### config.mk
export PLATFORM = asap7
export DESIGN_NAME = dm_arbiter
export DESIGN_NICKNAME = d
export VERILOG_FILES = /design/src/rtl/dm_pkg.sv /design/src/rtl/dm_arbiter_rr_arb2.sv /design/src/rtl/dm_arbiter.sv
export SDC_FILE = /design/constraint.sdc
export NUM_CORES = 1
export LEC_CHECK = 0
export BUFFER_PORTS_ARGS = -buffer_cell BUFx2_ASAP7_75t_R
export CORE_ASPECT_RATIO = 0.75
export CORE_UTILIZATION = 35
export CORNER = WC
export DETAILED_ROUTE_END_ITERATION = 12
export MAX_ROUTING_LAYER = M5
export SLEW_MARGIN = 15
export SYNTH_ARGS = -nofsm -noshare
export SYNTH_HDL_FRONTEND = slang
export SYNTH_SLANG_ARGS = --single-unit
### constraint.sdc
# times in ps, capacitances in fF
create_clock -name clk -period 303 [get_ports clk]
set_input_delay 30.3 -clock clk [delete_from_list [all_inputs] [get_ports clk]]
set_output_delay 30.3 -clock clk [all_outputs]
set_load 1 [all_outputs]
### src/rtl/dm_pkg.sv
// ----------------------------------------------------------------------------
// dm_pkg
// Shared definitions for the data-memory arbiter slice:
//   - state_e   : FSM state encoding for dm_arbiter (IDLE / ISSUE / WAIT)
//   - PORT_CPU  : index of the processor-side data port (port 0)
//   - PORT_DBG  : index of the display/debug scan port (port 1)
//   - DEF_ADDR_W / DEF_DATA_W : default RAM geometry (64 x 32)
//   - STAT_W    : width of the optional statistics counters
// ----------------------------------------------------------------------------
package dm_pkg;

    typedef enum logic [1:0] {
        ST_IDLE  = 2'd0,
        ST_ISSUE = 2'd1,
        ST_WAIT  = 2'd2
    } state_e;

    localparam int PORT_CPU   = 0;
    localparam int PORT_DBG   = 1;

    localparam int DEF_ADDR_W = 6;
    localparam int DEF_DATA_W = 32;

    localparam int STAT_W     = 16;

endpackage : dm_pkg

### src/rtl/dm_arbiter_rr_arb2.sv
// ----------------------------------------------------------------------------
// rr_arb2
// Two-way round-robin winner select with its priority pointer.
// Ports:
//   clk, rst_n : clock, asynchronous active-low reset (pointer -> port 0)
//   req0, req1 : requests currently presented
//   advance    : a grant is being taken this cycle; pointer moves past winner
//   win        : combinational winner index (PORT_CPU / PORT_DBG)
// ----------------------------------------------------------------------------
module rr_arb2
    import dm_pkg::*;
(
    input  logic clk,
    input  logic rst_n,
    input  logic req0,
    input  logic req1,
    input  logic advance,
    output logic win
);

    logic ptr_q, ptr_d;

    // The pointer only matters on a tie; a lone request always wins.
    always_comb begin
        if (req0 && req1) begin
            win = ptr_q;
        end else if (req1) begin
            win = 1'(PORT_DBG);
        end else begin
            win = 1'(PORT_CPU);
        end
    end

    // After a grant, priority passes to the port that did not win.
    always_comb begin
        ptr_d = ptr_q;
        if (advance) begin
            ptr_d = ~win;
        end
    end

    always_ff @(posedge clk or negedge rst_n) begin
        if (!rst_n) begin
            ptr_q <= 1'(PORT_CPU);
        end else begin
            ptr_q <= ptr_d;
        end
    end

endmodule : rr_arb2

### src/rtl/dm_arbiter.sv
// ----------------------------------------------------------------------------
// dm_arbiter
// Round-robin arbiter/sequencer sharing one single-port synchronous-read RAM
// between the processor data port (port 0) and the debug scan port (port 1).
// Accesses are serialised: IDLE samples requests, ISSUE strobes the RAM for
// one cycle with the winner's grant, WAIT (reads only) counts RD_LAT cycles
// and captures read data; rvalid pulses in the following cycle.
//
// Parameters: ADDR_W (word address width), DATA_W (data width),
//             RD_LAT (RAM read latency, legal 1..3).
// Ports:
//   clk, rst_n               : clock, asynchronous active-low reset
//   req*/we*/addr*/wdata*    : requester side, held until gnt is seen
//   gnt*                     : one-cycle grant pulse (in the ISSUE cycle)
//   rvalid*/rdata*           : read-data valid pulse / held read data
//   mem_en/mem_we/mem_addr/mem_wdata/mem_rdata : RAM pins
//   stat_gnt0/stat_gnt1/stat_conflict : saturating 16-bit counters, present
//                              only when DM_ARB_STATS_EN is defined
// ----------------------------------------------------------------------------
module dm_arbiter
    import dm_pkg::*;
#(
    parameter int ADDR_W = DEF_ADDR_W,
    parameter int DATA_W = DEF_DATA_W,
    parameter int RD_LAT = 1
) (
    input  logic              clk,
    input  logic              rst_n,
    input  logic              req0,
    input  logic              req1,
    input  logic              we0,
    input  logic              we1,
    input  logic [ADDR_W-1:0] addr0,
    input  logic [ADDR_W-1:0] addr1,
    input  logic [DATA_W-1:0] wdata0,
    input  logic [DATA_W-1:0] wdata1,
    output logic              gnt0,
    output logic              gnt1,
    output logic              rvalid0,
    output logic              rvalid1,
    output logic [DATA_W-1:0] rdata0,
    output logic [DATA_W-1:0] rdata1,
    output logic              mem_en,
    output logic              mem_we,
    output logic [ADDR_W-1:0] mem_addr,
    output logic [DATA_W-1:0] mem_wdata,
    input  logic [DATA_W-1:0] mem_rdata
`ifdef DM_ARB_STATS_EN
    ,
    output logic [15:0]       stat_gnt0,
    output logic [15:0]       stat_gnt1,
    output logic [15:0]       stat_conflict
`endif
);

    // WAIT lasts RD_LAT cycles; the counter reaching zero marks the last one.
    localparam logic [1:0] WAIT_INIT = 2'(RD_LAT - 1);

    state_e            state_q, state_d;
    logic [1:0]        cnt_q, cnt_d;
    logic              win_q, win_d;
    logic              we_q, we_d;
    logic [ADDR_W-1:0] addr_q, addr_d;
    logic [DATA_W-1:0] wdata_q, wdata_d;
    logic [DATA_W-1:0] rdata0_q, rdata0_d;
    logic [DATA_W-1:0] rdata1_q, rdata1_d;
    logic              rvalid0_q, rvalid0_d;
    logic              rvalid1_q, rvalid1_d;

    logic              any_req;
    logic              accept;
    logic              capture;
    logic              arb_win;

    assign any_req = req0 || req1;
    assign accept  = (state_q == ST_IDLE) && any_req;
    assign capture = (state_q == ST_WAIT) && (cnt_q == 2'd0);

    rr_arb2 u_rr_arb2 (
        .clk     (clk),
        .rst_n   (rst_n),
        .req0    (req0),
        .req1    (req1),
        .advance (accept),
        .win     (arb_win)
    );

    // ---------------- state register ----------------
    always_ff @(posedge clk or negedge rst_n) begin
        if (!rst_n) begin
            state_q <= ST_IDLE;
            cnt_q   <= 2'd0;
        end else begin
            state_q <= state_d;
            cnt_q   <= cnt_d;
        end
    end

    // ---------------- next-state logic ----------------
    always_comb begin
        state_d = state_q;
        cnt_d   = cnt_q;
        case (state_q)
            ST_IDLE: begin
                if (any_req) begin
                    state_d = ST_ISSUE;
                end
            end
            ST_ISSUE: begin
                if (we_q) begin
                    state_d = ST_IDLE;
                end else begin
                    state_d = ST_WAIT;
                    cnt_d   = WAIT_INIT;
                end
            end
            ST_WAIT: begin
                if (cnt_q == 2'd0) begin
                    state_d = ST_IDLE;
                end else begin
                    cnt_d = cnt_q - 2'd1;
                end
            end
            default: begin
                state_d = ST_IDLE;
                cnt_d   = 2'd0;
            end
        endcase
    end

    // ---------------- output logic ----------------
    always_comb begin
        gnt0   = 1'b0;
        gnt1   = 1'b0;
        mem_en = 1'b0;
        mem_we = 1'b0;
        if (state_q == ST_ISSUE) begin
            mem_en = 1'b1;
            mem_we = we_q;
            gnt0   = (win_q == 1'(PORT_CPU));
            gnt1   = (win_q == 1'(PORT_DBG));
        end
    end

    // Address/data are driven straight from the request latch, so they hold
    // their last value whenever the RAM is not strobed.
    assign mem_addr  = addr_q;
    assign mem_wdata = wdata_q;
    assign rdata0    = rdata0_q;
    assign rdata1    = rdata1_q;
    assign rvalid0   = rvalid0_q;
    assign rvalid1   = rvalid1_q;

    // Request latch: loaded only when a winner is taken in IDLE.
    always_comb begin
        win_d   = win_q;
        we_d    = we_q;
        addr_d  = addr_q;
        wdata_d = wdata_q;
        if (accept) begin
            win_d = arb_win;
            if (arb_win == 1'(PORT_DBG)) begin
                we_d    = we1;
                addr_d  = addr1;
                wdata_d = wdata1;
            end else begin
                we_d    = we0;
                addr_d  = addr0;
                wdata_d = wdata0;
            end
        end
    end

    // Read return: only the winning port's data register ever moves.
    always_comb begin
        rdata0_d  = rdata0_q;
        rdata1_d  = rdata1_q;
        rvalid0_d = 1'b0;
        rvalid1_d = 1'b0;
        if (capture) begin
            if (win_q == 1'(PORT_DBG)) begin
                rdata1_d  = mem_rdata;
                rvalid1_d = 1'b1;
            end else begin
                rdata0_d  = mem_rdata;
                rvalid0_d = 1'b1;
            end
        end
    end

    always_ff @(posedge clk or negedge rst_n) begin
        if (!rst_n) begin
            win_q     <= 1'(PORT_CPU);
            we_q      <= 1'b0;
            addr_q    <= '0;
            wdata_q   <= '0;
            rdata0_q  <= '0;
            rdata1_q  <= '0;
            rvalid0_q <= 1'b0;
            rvalid1_q <= 1'b0;
        end else begin
            win_q     <= win_d;
            we_q      <= we_d;
            addr_q    <= addr_d;
            wdata_q   <= wdata_d;
            rdata0_q  <= rdata0_d;
            rdata1_q  <= rdata1_d;
            rvalid0_q <= rvalid0_d;
            rvalid1_q <= rvalid1_d;
        end
    end

`ifdef DM_ARB_STATS_EN
    function automatic logic [STAT_W-1:0] sat_inc(input logic [STAT_W-1:0] v);
        return (v == {STAT_W{1'b1}}) ? v : v + 1'b1;
    endfunction

    logic [STAT_W-1:0] stat_gnt0_q, stat_gnt0_d;
    logic [STAT_W-1:0] stat_gnt1_q, stat_gnt1_d;
    logic [STAT_W-1:0] stat_conflict_q, stat_conflict_d;

    // Counted at the IDLE decision point, where the winner is chosen.
    always_comb begin
        stat_gnt0_d     = stat_gnt0_q;
        stat_gnt1_d     = stat_gnt1_q;
        stat_conflict_d = stat_conflict_q;
        if (accept) begin
            if (arb_win == 1'(PORT_DBG)) begin
                stat_gnt1_d = sat_inc(stat_gnt1_q);
            end else begin
                stat_gnt0_d = sat_inc(stat_gnt0_q);
            end
            if (req0 && req1) begin
                stat_conflict_d = sat_inc(stat_conflict_q);
            end
        end
    end

    always_ff @(posedge clk or negedge rst_n) begin
        if (!rst_n) begin
            stat_gnt0_q     <= '0;
            stat_gnt1_q     <= '0;
            stat_conflict_q <= '0;
        end else begin
            stat_gnt0_q     <= stat_gnt0_d;
            stat_gnt1_q     <= stat_gnt1_d;
            stat_conflict_q <= stat_conflict_d;
        end
    end

    assign stat_gnt0     = stat_gnt0_q;
    assign stat_gnt1     = stat_gnt1_q;
    assign stat_conflict = stat_conflict_q;
`endif

endmodule : dm_arbiter

==> results.toml, run 1 <==
[status]
outcome = "finished, violations left"
violations = "setup timing"

[drt]
postRouteAntennaNets = 0
drc_errors = 0
post_drt_via_cell_ratio = 6.812
drt-total-wl_mm = 2.506
drtPass1Iterations = 4
wire_per_inst_um = 2.224
drt_first_iter_violations = 153
routed-via-count = 7677

[placement]
gpl.final_weighted_congestion = 0.6356
port_buffers = 221
placed_cell_area_um2 = 97.51
dp_hpwl_mm = 1.524

[sta]
timing.slew.headroom = 0.3195
timing.final.crit_period_ps = 381.6
setup_viol_count_final = 114
setup_total_negative_slack_ps = -7457
finalCritPeriodShare = 1.259
finalClockSkew_ps = 7.334
timing.fmax_mhz = 2620
hold_viol = 0
pnr_worst_setup_slack_ps = -78.62
slew_at_the_pin_with_the_worst_max_slew_slack_ps = 217.8
final-max-slew-violation-count = 0
setup_repair_after_global_routing_missed_its_margin = "true"

[clock_network]
cts-root-to-sink-buffers = 2
clkSinkCount = 111
clk_pin_slew_ps = 51
clock_tree_from_tritoncts = "done"
clk_root_buffer_cell = "BUFx4"
cts_max_level = 3
worst_skew_pair.late_latency_ps = 99
cts_inserted_buffers = 9

[setup_path]
worst_r2r_path_cells = 5
timing.critical_path.to_type = "flop"
startpoint_type = "flop"
criticalPathCategory = "reg2reg"
cp_max_fo = 8
critical_path_required_ps = 396
critPathArrivalTime_ps = 475

[layout]
drive_gt1_frac = 0.5758
antennaDiodeCount = 0
post-route-cell-area_um2 = 120.0
seqCellArea_um2 = 42.08
synthesis_to_finish_area_growth_pct = 63.27
multi_input_comb_area_um2 = 22.91
fillers = 991
finish.net_count = 1144

[pwr]
power_per_cell_area_nw_per_um2 = 15650
p_leak_uw = 1.280
peakVddDrop_mv = 7.519

[synth]
flop_and_latch_count_out_of_synthesis = 111
synth_area_per_cell_um2 = 0.1584
netlist-cell-type-count = 22
synth.yosys.seq_area_share = 0.5724
async_reset_ff_frac = 1.000
yosys_warnings = 1
synthCells = 464
post_synth_instance_area_um2 = 73.51
post_synth_top_flop = "DFFASRHQNx1"

[die]
num_io_pins = 222
fp.dieH_um = 14.55
core_um2 = 207.2
design.die.area_um2 = 272.6
start_util = 0.3547
die_w_um = 18.73
floorplan.rows = 46

[grt]
grt_pass1_wl_mm = 3.748
globalRoute.totalOverflow = 0
number_of_global_route_vias_before_repair = 7171
maximum_number_of_pins_on_one_net_before_global_route_repair = 33
grt_util_all_layers = 0.1426

[worst_hold_path]
hold_path_depth = 4
min_path_type = "in2reg"

[flow_run]
max_cap_violations = 0
[placed cells by master, fill, tap and decap left out, types with 3 or more instances in the layout]
cell,instances
BUFx4,10
INVx1,110
OA21x2,34
DFFASRHQNx1,111
TIEHIx1,111
BUFx3,17
AND5x1,30
BUFx4f,4
INVx2,4
BUFx2,422
BUFx12f,5
AO21x1,34
NAND2x1,3
BUFx6f,40
AND3x1,3
AO222x2,39
OR5x1,32
[path summary, 6_finish.rpt]
check,startpoint,end,slack (ps)
min in group asynchronous,rst_n,rdata1[15]$_DFFE_PN0P_,24
max in group asynchronous,rst_n,mem_wdata[29]$_DFFE_PN0P_,171
max,state_q[0]$_DFFE_PN0P_,mem_wdata[18]$_DFFE_PN0P_,-79
min reg2reg,rdata0[20]$_DFFE_PN0P_,rdata0[20]$_DFFE_PN0P_,102
max reg2reg,state_q[0]$_DFFE_PN0P_,mem_wdata[18]$_DFFE_PN0P_,-79
min,mem_rdata[19],rdata0[19]$_DFFE_PN0P_,11
[critical path, stage by stage (launching register included)]
cell and delay (ps):
DFFASRHQNx1 101, BUFx2 41, AND2x4 31, OA211x2 91
BUFx6f 47, AO222x2 64
[Yosys cell counts, types with 3 or more instances]
cell | count | share of area
BUFx6f | 4 | 0.0079
DFFASRHQNx1 | 111 | 0.57
AND5x1 | 32 | 0.051
AO222x2 | 39 | 0.093
NAND2x1 | 3 | 0.0036
BUFx3 | 6 | 0.0071
INVx1 | 117 | 0.070
OR5x1 | 32 | 0.051
AND3x1 | 3 | 0.0036
OA21x2 | 34 | 0.047
BUFx2 | 36 | 0.036
AO21x1 | 34 | 0.040
[layer usage]
layer,track usage,wire (um),vias to the layer above
M3,0.2159,1166,744
M7,-,0,-
M6,-,0,0
M1,-,-,2685
M5,0.03516,130,0
M4,0.04823,354,149
M2,0.2390,855,4099
[state kept, by name (all words and copies together), names as in the netlist]
register         flops
cnt_q                2
rdata1              32
rvalid1              1
rvalid0              1
rdata0              32
we_q                 1
state_q              2
mem_addr             6
u_rr_arb2.ptr_q      1
mem_wdata           32
win_q                1
[cell families after synthesis]
group / share of synthesized area
simple gates: 0.1198
buf+inv: 0.1204
flops: 0.5724
compound gates: 0.1868
other cells: 0.0005950
[layout make-up]
type                            count  share of cell area
Tap cell                           92             0.02235
Sequential cell                   111              0.3506
Clock inverter                      5            0.005831
Inverter                          117             0.04422
Multi-Input combinational cell    189              0.1908
Clock buffer                       11            0.009718
Tie cell                          111             0.04045
Timing Repair Buffer              491              0.3360
[what timing repair did]
action | in CTS | in global routing
gates cloned | 23 | 1
setup buffers | 15 | 5
setup endpoints to repair | 113 | 120
endpoints found under the hold margin | 100 | 9
resized for setup | 91 | 15
hold buffers | 187 | 4
pin swaps | 6 | 4
[metrics by stage]
step	hold WS, ps	setup slack (ps)	std cells	power, uW	utilization
global route	4.408	-90.02	1127	1941	0.5791
global placement	52.22	-32.31	878	1498	0.4705
detailed placement	51.91	-34.92	878	1505	0.4705
CTS	-34.60	-74.06	1118	1851	0.5731
finish	10.98	-78.62	1127	1879	0.5791
floorplan	2.052	-30.06	574	1213	-
[where the power goes]
part	switching, uW	total [uW]	internal (uW)
registers	49.7	623	573
logic	494	1080	583
clock network	116	178	61.9
Power figures use the tool's default switching activity.
==> run 2: changes to the inputs <==
--- a/config.mk
+++ b/config.mk
@@ -5,12 +5,16 @@
 export SDC_FILE = /design/constraint.sdc
 export NUM_CORES = 1
 export LEC_CHECK = 0
+export ABC_CLOCK_PERIOD_IN_PS = 303
 export BUFFER_PORTS_ARGS = -buffer_cell BUFx2_ASAP7_75t_R
+export CELL_PAD_IN_SITES_DETAIL_PLACEMENT = 2
+export CELL_PAD_IN_SITES_GLOBAL_PLACEMENT = 2
 export CORE_ASPECT_RATIO = 0.75
-export CORE_UTILIZATION = 35
+export CORE_UTILIZATION = 29
 export CORNER = WC
 export DETAILED_ROUTE_END_ITERATION = 12
 export MAX_ROUTING_LAYER = M5
+export PLACE_DENSITY_LB_ADDON = 0.1
 export SLEW_MARGIN = 15
 export SYNTH_ARGS = -nofsm -noshare
 export SYNTH_HDL_FRONTEND = slang
==> run 2 against run 1 <==
The flow still finishes with violations (setup timing). Combinational power is essentially flat. Sequential share of layout area grew 0.27 points. Core utilization shrank 9.7 points. Clock power shrank 3%. Global-route usage grew 0.11 points. Critical path depth grew 1.
==> results.toml, run 2 (synthesized netlist as in run 1, its figures left out) <==
[status]
outcome = "finished, violations left"
violations = "setup timing"

[clock_network]
cts_inserted_buffers = 9
clk_pin_slew_ps = 51
clk_root_buffer_cell = "BUFx4"
cts-root-to-sink-buffers = 2
worst_skew_pair.late_latency_ps = 102
clkSinkCount = 111
clock_tree_from_tritoncts = "done"
cts_max_level = 3

[worst_hold_path]
min_path_type = "in2reg"
worstHoldStart = "mem_rdata[29]"

[sta]
timing.final.crit_period_ps = 388.6
worst_case_hold_slack_ps = 10.69
finalCritPeriodShare = 1.283
slew_at_the_pin_with_the_worst_max_slew_slack_ps = 108.6
finalClockSkew_ps = 9.993
timing.fmax_mhz = 2573
final-max-slew-violation-count = 0
setup_repair_after_global_routing_missed_its_margin = "true"
setup_viol_count_final = 113
setup_total_negative_slack_ps = -7960
timing.slew.headroom = 0.6606
pnr_worst_setup_slack_ps = -85.63
hold_viol = 0

[grt]
grt_util_all_layers = 0.1437
grt_pass1_wl_mm = 4.345
number_of_global_route_vias_before_repair = 7442
globalRoute.totalOverflow = 0
maximum_number_of_pins_on_one_net_before_global_route_repair = 66

[pwr]
p_leak_uw = 1.235
power_per_cell_area_nw_per_um2 = 15800
switching_share = 0.3611
clockPowerShare = 0.091
p_comb_frac = 0.576
report.power.total_uw = 1882
seq_power_share = 0.333
power.switching_uw = 679.6
peakVddDrop_mv = 4.251
intPower_uw = 1201

[placement]
port_buffers = 221
dp_hpwl_mm = 1.743
gpl.final_weighted_congestion = 0.5820
placed_cell_area_um2 = 97.80

[setup_path]
cp_max_fo = 10
critical-path-top-cell-by-count = "BUFx6f"
critPathArrivalTime_ps = 487
startpoint_type = "flop"
critical_path_required_ps = 401
cpPeakStageDelay_ps = 102
worst_r2r_path_cells = 6
critical_path.reg2reg.endpoint = "mem_wdata[8]$_DFFE_PN0P_"
critical_path.slowest_cell = "DFFASRHQNx1"
regToRegStartpoint = "state_q[1]$_DFFE_PN0P_"
worst_setup_path_endpoint = "mem_wdata[8]$_DFFE_PN0P_"
worstPathCellList = "BUFx3 -> BUFx6f -> AND2x4 -> OA211x2 -> BUFx6f -> AO222x2"
crit_path_start = "state_q[1]$_DFFE_PN0P_"
timing.critical_path.to_type = "flop"
rrSetupSlack_ps = -86
criticalPathCategory = "reg2reg"

[die]
num_io_pins = 222
floorplan.rows = 50
core_um2 = 247.1
fp.dieH_um = 15.79
design.die.area_um2 = 321.8
start_util = 0.2975
die_w_um = 20.38

[layout]
most-common-layout-cells = "BUFx2 (427), DFFASRHQNx1 (111), TIEHIx1 (111), INVx1 (106), AO222x2 (39)"
finish.net_count = 1142
post-route-cell-area_um2 = 119.1
drive_gt1_frac = 0.5770
synthesis_to_finish_area_growth_pct = 62.04
antennaDiodeCount = 0
final_common_cell = "BUFx2"
fin_util = 0.4820

[drt]
routed-via-count = 7573
drt_first_iter_violations = 283
wire_per_inst_um = 2.724
drc_errors = 0
drt-total-wl_mm = 3.086
postRouteAntennaNets = 0
drtPass1Iterations = 3
post_drt_via_cell_ratio = 6.684

[flow_run]
max_cap_violations = 0
==> run 2: metal layers <==
| metal | global-route usage | routed length, um | share of wire |
|---|---|---|---|
| M3 | 0.2329 | 1531 | 0.50 |
| M4 | 0.03340 | 266 | 0.086 |
| M2 | 0.2353 | 1122 | 0.36 |
| M5 | 0.03587 | 165 | 0.053 |
| M7 | - | 0 | 0 |
| M6 | - | 0 | 0 |
==> run 2: final cells by class <==
type	instances	area, um^2
tie cells	111	4.855
inverters	117	5.365
fillers	1710	128.0
repair buffers	489	39.83
flip-flops and latches	111	42.08
well taps	100	2.916
multi-input cells	189	22.56
clock inverters	4	0.3791
clock buffers	12	1.137
==> run 2: critical path, delay by kind of cell, from the launching register on <==
family,cells,cell delay [ps]
AOI/OAI and AO/OA,2,143
buffers and inverters,3,113
DFF,1,102
and+or+nand+nor,1,27
==> run 2: worst min-delay path by stage <==
stage / end / slack (ps) / depth (start not counted)
3_5_place_dp: rdata1[9]$_DFFE_PN0P_ / 57 / 1
2_1_floorplan: cnt_q[0]$_DFFE_PN0P_ / 2 / 0
4_1_cts: mem_wdata[9]$_DFFE_PN0P_ / -35 / 2
3_3_place_gp: rdata0[9]$_DFFE_PN0P_ / 57 / 1
6_report: rdata0[29]$_DFFE_PN0P_ / 11 / 4
5_1_grt: rdata0[17]$_DFFE_PN0P_ / 4 / 4
==> run 2: power groups by stage <==
stage / logic [uW] / registers [uW] / clock network (uW)
2_1_floorplan: 585 / 628 / 0
3_3_place_gp: 875 / 632 / 0
3_5_place_dp: 886 / 635 / 0
4_1_cts: 1000 / 623 / 173
5_1_grt: 1130 / 634 / 181
6_report: 1080 / 627 / 172
==> run 2: timing repair <==
| item | 4_1_cts | 5_1_grt |
|---|---|---|
| hold buffers | 186 | 5 |
| setup endpoints to repair | 111 | 133 |
| cloned | 7 | 7 |
| setup buffers | 13 | 14 |
| gates resized for setup | 55 | 41 |
| hold endpoints to repair | 106 | 8 |
| pin swaps | 3 | 7 |
==> run 2: metrics by stage <==
stage,instances,setup slack (ps)
after floorplan,574,-30.06
after global placement,884,-36.27
after detailed placement,884,-35.66
after CTS,1106,-76.52
after global routing,1133,-92.31
final,1133,-85.63
==> run 3: changes to the inputs <==
--- a/config.mk
+++ b/config.mk
@@ -6,8 +6,8 @@
 export NUM_CORES = 1
 export LEC_CHECK = 0
 export ABC_CLOCK_PERIOD_IN_PS = 303
-export BUFFER_PORTS_ARGS = -buffer_cell BUFx2_ASAP7_75t_R
-export CELL_PAD_IN_SITES_DETAIL_PLACEMENT = 2
+export BUFFER_PORTS_ARGS = -buffer_cell BUFx4_ASAP7_75t_R
+export CELL_PAD_IN_SITES_DETAIL_PLACEMENT = 1
 export CELL_PAD_IN_SITES_GLOBAL_PLACEMENT = 2
 export CORE_ASPECT_RATIO = 0.75
 export CORE_UTILIZATION = 29
==> run 3 against run 2 <==
The flow still finishes with violations (setup timing). Register-to-register slack gained 4 ps. Core utilization grew 2.4 points. Global-route usage shrank 1.9 points. Sequential power is essentially flat. Via count shrank 2.7%. Sequential share of layout area shrank 1.7 points. Final cell count shrank 0.53%. Wire length shrank 15%. Count of clock-buffer cells in the layout grew 1. Hold slack gained 4.6 ps.
==> results.toml, run 3 (synthesized netlist as in run 1, its figures left out) <==
[drt]
postRouteAntennaNets = 0
drt_first_iter_violations = 192
drc_errors = 0
wire_per_inst_um = 2.339
routed-via-count = 7369
post_drt_via_cell_ratio = 6.539
drtPass1Iterations = 4
drt-total-wl_mm = 2.636

[status]
violations = "setup timing"
outcome = "finished, violations left"

[die]
design.die.area_um2 = 321.8
core_um2 = 247.1
floorplan.rows = 50
start_util = 0.2975
fp.dieH_um = 15.79
die_w_um = 20.38
num_io_pins = 222

[placement]
gpl.final_weighted_congestion = 0.5750
port_buffers = 221
dp_hpwl_mm = 1.681
placed_cell_area_um2 = 104.5

[sta]
finalCritPeriodShare = 1.269
timing.final.crit_period_ps = 384.5
finalClockSkew_ps = 8.839
final-max-slew-violation-count = 0
worst_case_hold_slack_ps = 15.32
timing.slew.headroom = 0.2778
setup_repair_after_global_routing_missed_its_margin = "true"
pnr_worst_setup_slack_ps = -81.55
hold_viol = 0
slew_at_the_pin_with_the_worst_max_slew_slack_ps = 231.1
setup_viol_count_final = 113
timing.fmax_mhz = 2600

[setup_path]
criticalPathCategory = "reg2reg"
regToRegStartpoint = "state_q[1]$_DFFE_PN0P_"
cp.depth = 6
critical_path_required_ps = 378
timing.critical_path.to_type = "flop"
crit_family = "buffers and inverters"
cpPeakStageDelay_ps = 106
worstPathCellList = "BUFx2 -> BUFx3 -> INVx2 -> AND4x2 -> BUFx2 -> OA21x2"
critPathArrivalTime_ps = 460
crit_path_start = "state_q[1]$_DFFE_PN0P_"
critical-path-top-cell-by-count = "BUFx2"
critical_path.slowest_cell = "DFFASRHQNx1"
startpoint_type = "flop"
cp_max_fo = 6
worst_r2r_path_cells = 6
critical_path.reg2reg.endpoint = "rdata1[6]$_DFFE_PN0P_"
path_buf_inv = 4
worst_setup_path_endpoint = "rdata1[6]$_DFFE_PN0P_"
rrSetupSlack_ps = -82

[layout]
synthesis_to_finish_area_growth_pct = 70.17
drive_gt1_frac = 0.5755
final_common_cell = "BUFx2"
post-route-cell-area_um2 = 125.1
antennaDiodeCount = 0
finish.net_count = 1137
most-common-layout-cells = "BUFx2 (217), BUFx4 (168), DFFASRHQNx1 (111), TIEHIx1 (111), INVx1 (104)"

[pwr]
switching_share = 0.3327
p_comb_frac = 0.584
power_per_cell_area_nw_per_um2 = 15630
peakVddDrop_mv = 4.327
intPower_uw = 1303
seq_power_share = 0.320
power.switching_uw = 650.3
clockPowerShare = 0.096
p_leak_uw = 1.384

[grt]
globalRoute.totalOverflow = 0
number_of_global_route_vias_before_repair = 7183
grt_pass1_wl_mm = 3.836
grt_util_all_layers = 0.1244
maximum_number_of_pins_on_one_net_before_global_route_repair = 44

[clock_network]
clock_tree_from_tritoncts = "done"
cts_inserted_buffers = 9
cts-root-to-sink-buffers = 2
clkSinkCount = 111
worst_skew_pair.late_latency_ps = 101
clk_root_buffer_cell = "BUFx4"
cts_max_level = 3
clk_pin_slew_ps = 49

[worst_hold_path]
min_path_type = "in2reg"

[flow_run]
max_cap_violations = 0
[run 3: changes by cell type in the layout (fill, tap and decap cells not counted), sizes merged]
cell | before | now
BUF | 501 | 495
OA211 | 2 | 4
INV | 121 | 119
[run 3: power by group through the flow]
stage          Clock [uW]  Combinational, uW  Sequential [uW]
6_report              188               1140              626
5_1_grt               200               1200              633
4_1_cts               191               1080              623
3_5_place_dp            0                996              635
3_3_place_gp            0                990              633
2_1_floorplan           0                585              628
[run 3: worst reg2reg max path: cells and delay by family, from the launching register on]
family / cells / stage delay [ps]
AOI/OAI and AO/OA: 1 / 38
buffers and inverters: 4 / 145
and+or+nand+nor: 1 / 72
DFF: 1 / 106
[run 3: layer usage]
metal / vias to the layer above / track usage / wire length, um
M1: 2676 / - / -
M2: 4049 / 0.2112 / 993
M3: 502 / 0.1847 / 1242
M4: 142 / 0.04096 / 257
M5: 0 / 0.03277 / 144
M6: 0 / - / 0
M7: - / - / 0
[run 3: area by class of cell]
type / count / area, um^2
fill: 1694 / 122.0
timing repair buffer: 482 / 45.31
sequential: 111 / 42.08
multi-input combinational: 191 / 22.83
inverter: 117 / 5.322
tie: 111 / 4.855
tap: 100 / 2.916
clock buffer: 13 / 1.618
clock inverter: 2 / 0.1604
[run 3: how the worst min path moves through the flow]
stage / start / to / cells past startpoint
final: req0 / state_q[0]$_DFFE_PN0P_ / 4
after global routing: req1 / state_q[0]$_DFFE_PN0P_ / 4
after CTS: wdata1[31] / mem_wdata[31]$_DFFE_PN0P_ / 3
after detailed placement: rst_n / rdata0[9]$_DFFE_PN0P_ / 1
after global placement: rst_n / rdata0[9]$_DFFE_PN0P_ / 1
after floorplan: rst_n / cnt_q[0]$_DFFE_PN0P_ / 0
[run 3: through the flow]
step	cells	worst slack (ps)	power (uW)	setup TNS (ps)	utilization
final	1127	-81.55	1955	-7042	0.5062
after floorplan	574	-30.06	1213	-2048	-
after detailed placement	888	-35.72	1631	-3019	0.4227
after global placement	888	-30.92	1622	-2605	0.4227
after CTS	1092	-82.75	1893	-7431	0.4890
after global routing	1127	-94.16	2029	-8237	0.5062
[run 3: what timing repair did]
item	CTS	global route
gates cloned	9	6
gates resized for setup	35	81
setup buffers	8	10
hold buffers	172	19
endpoints found under the hold margin	102	20
pin swaps	1	4
endpoints found under the setup margin	115	173
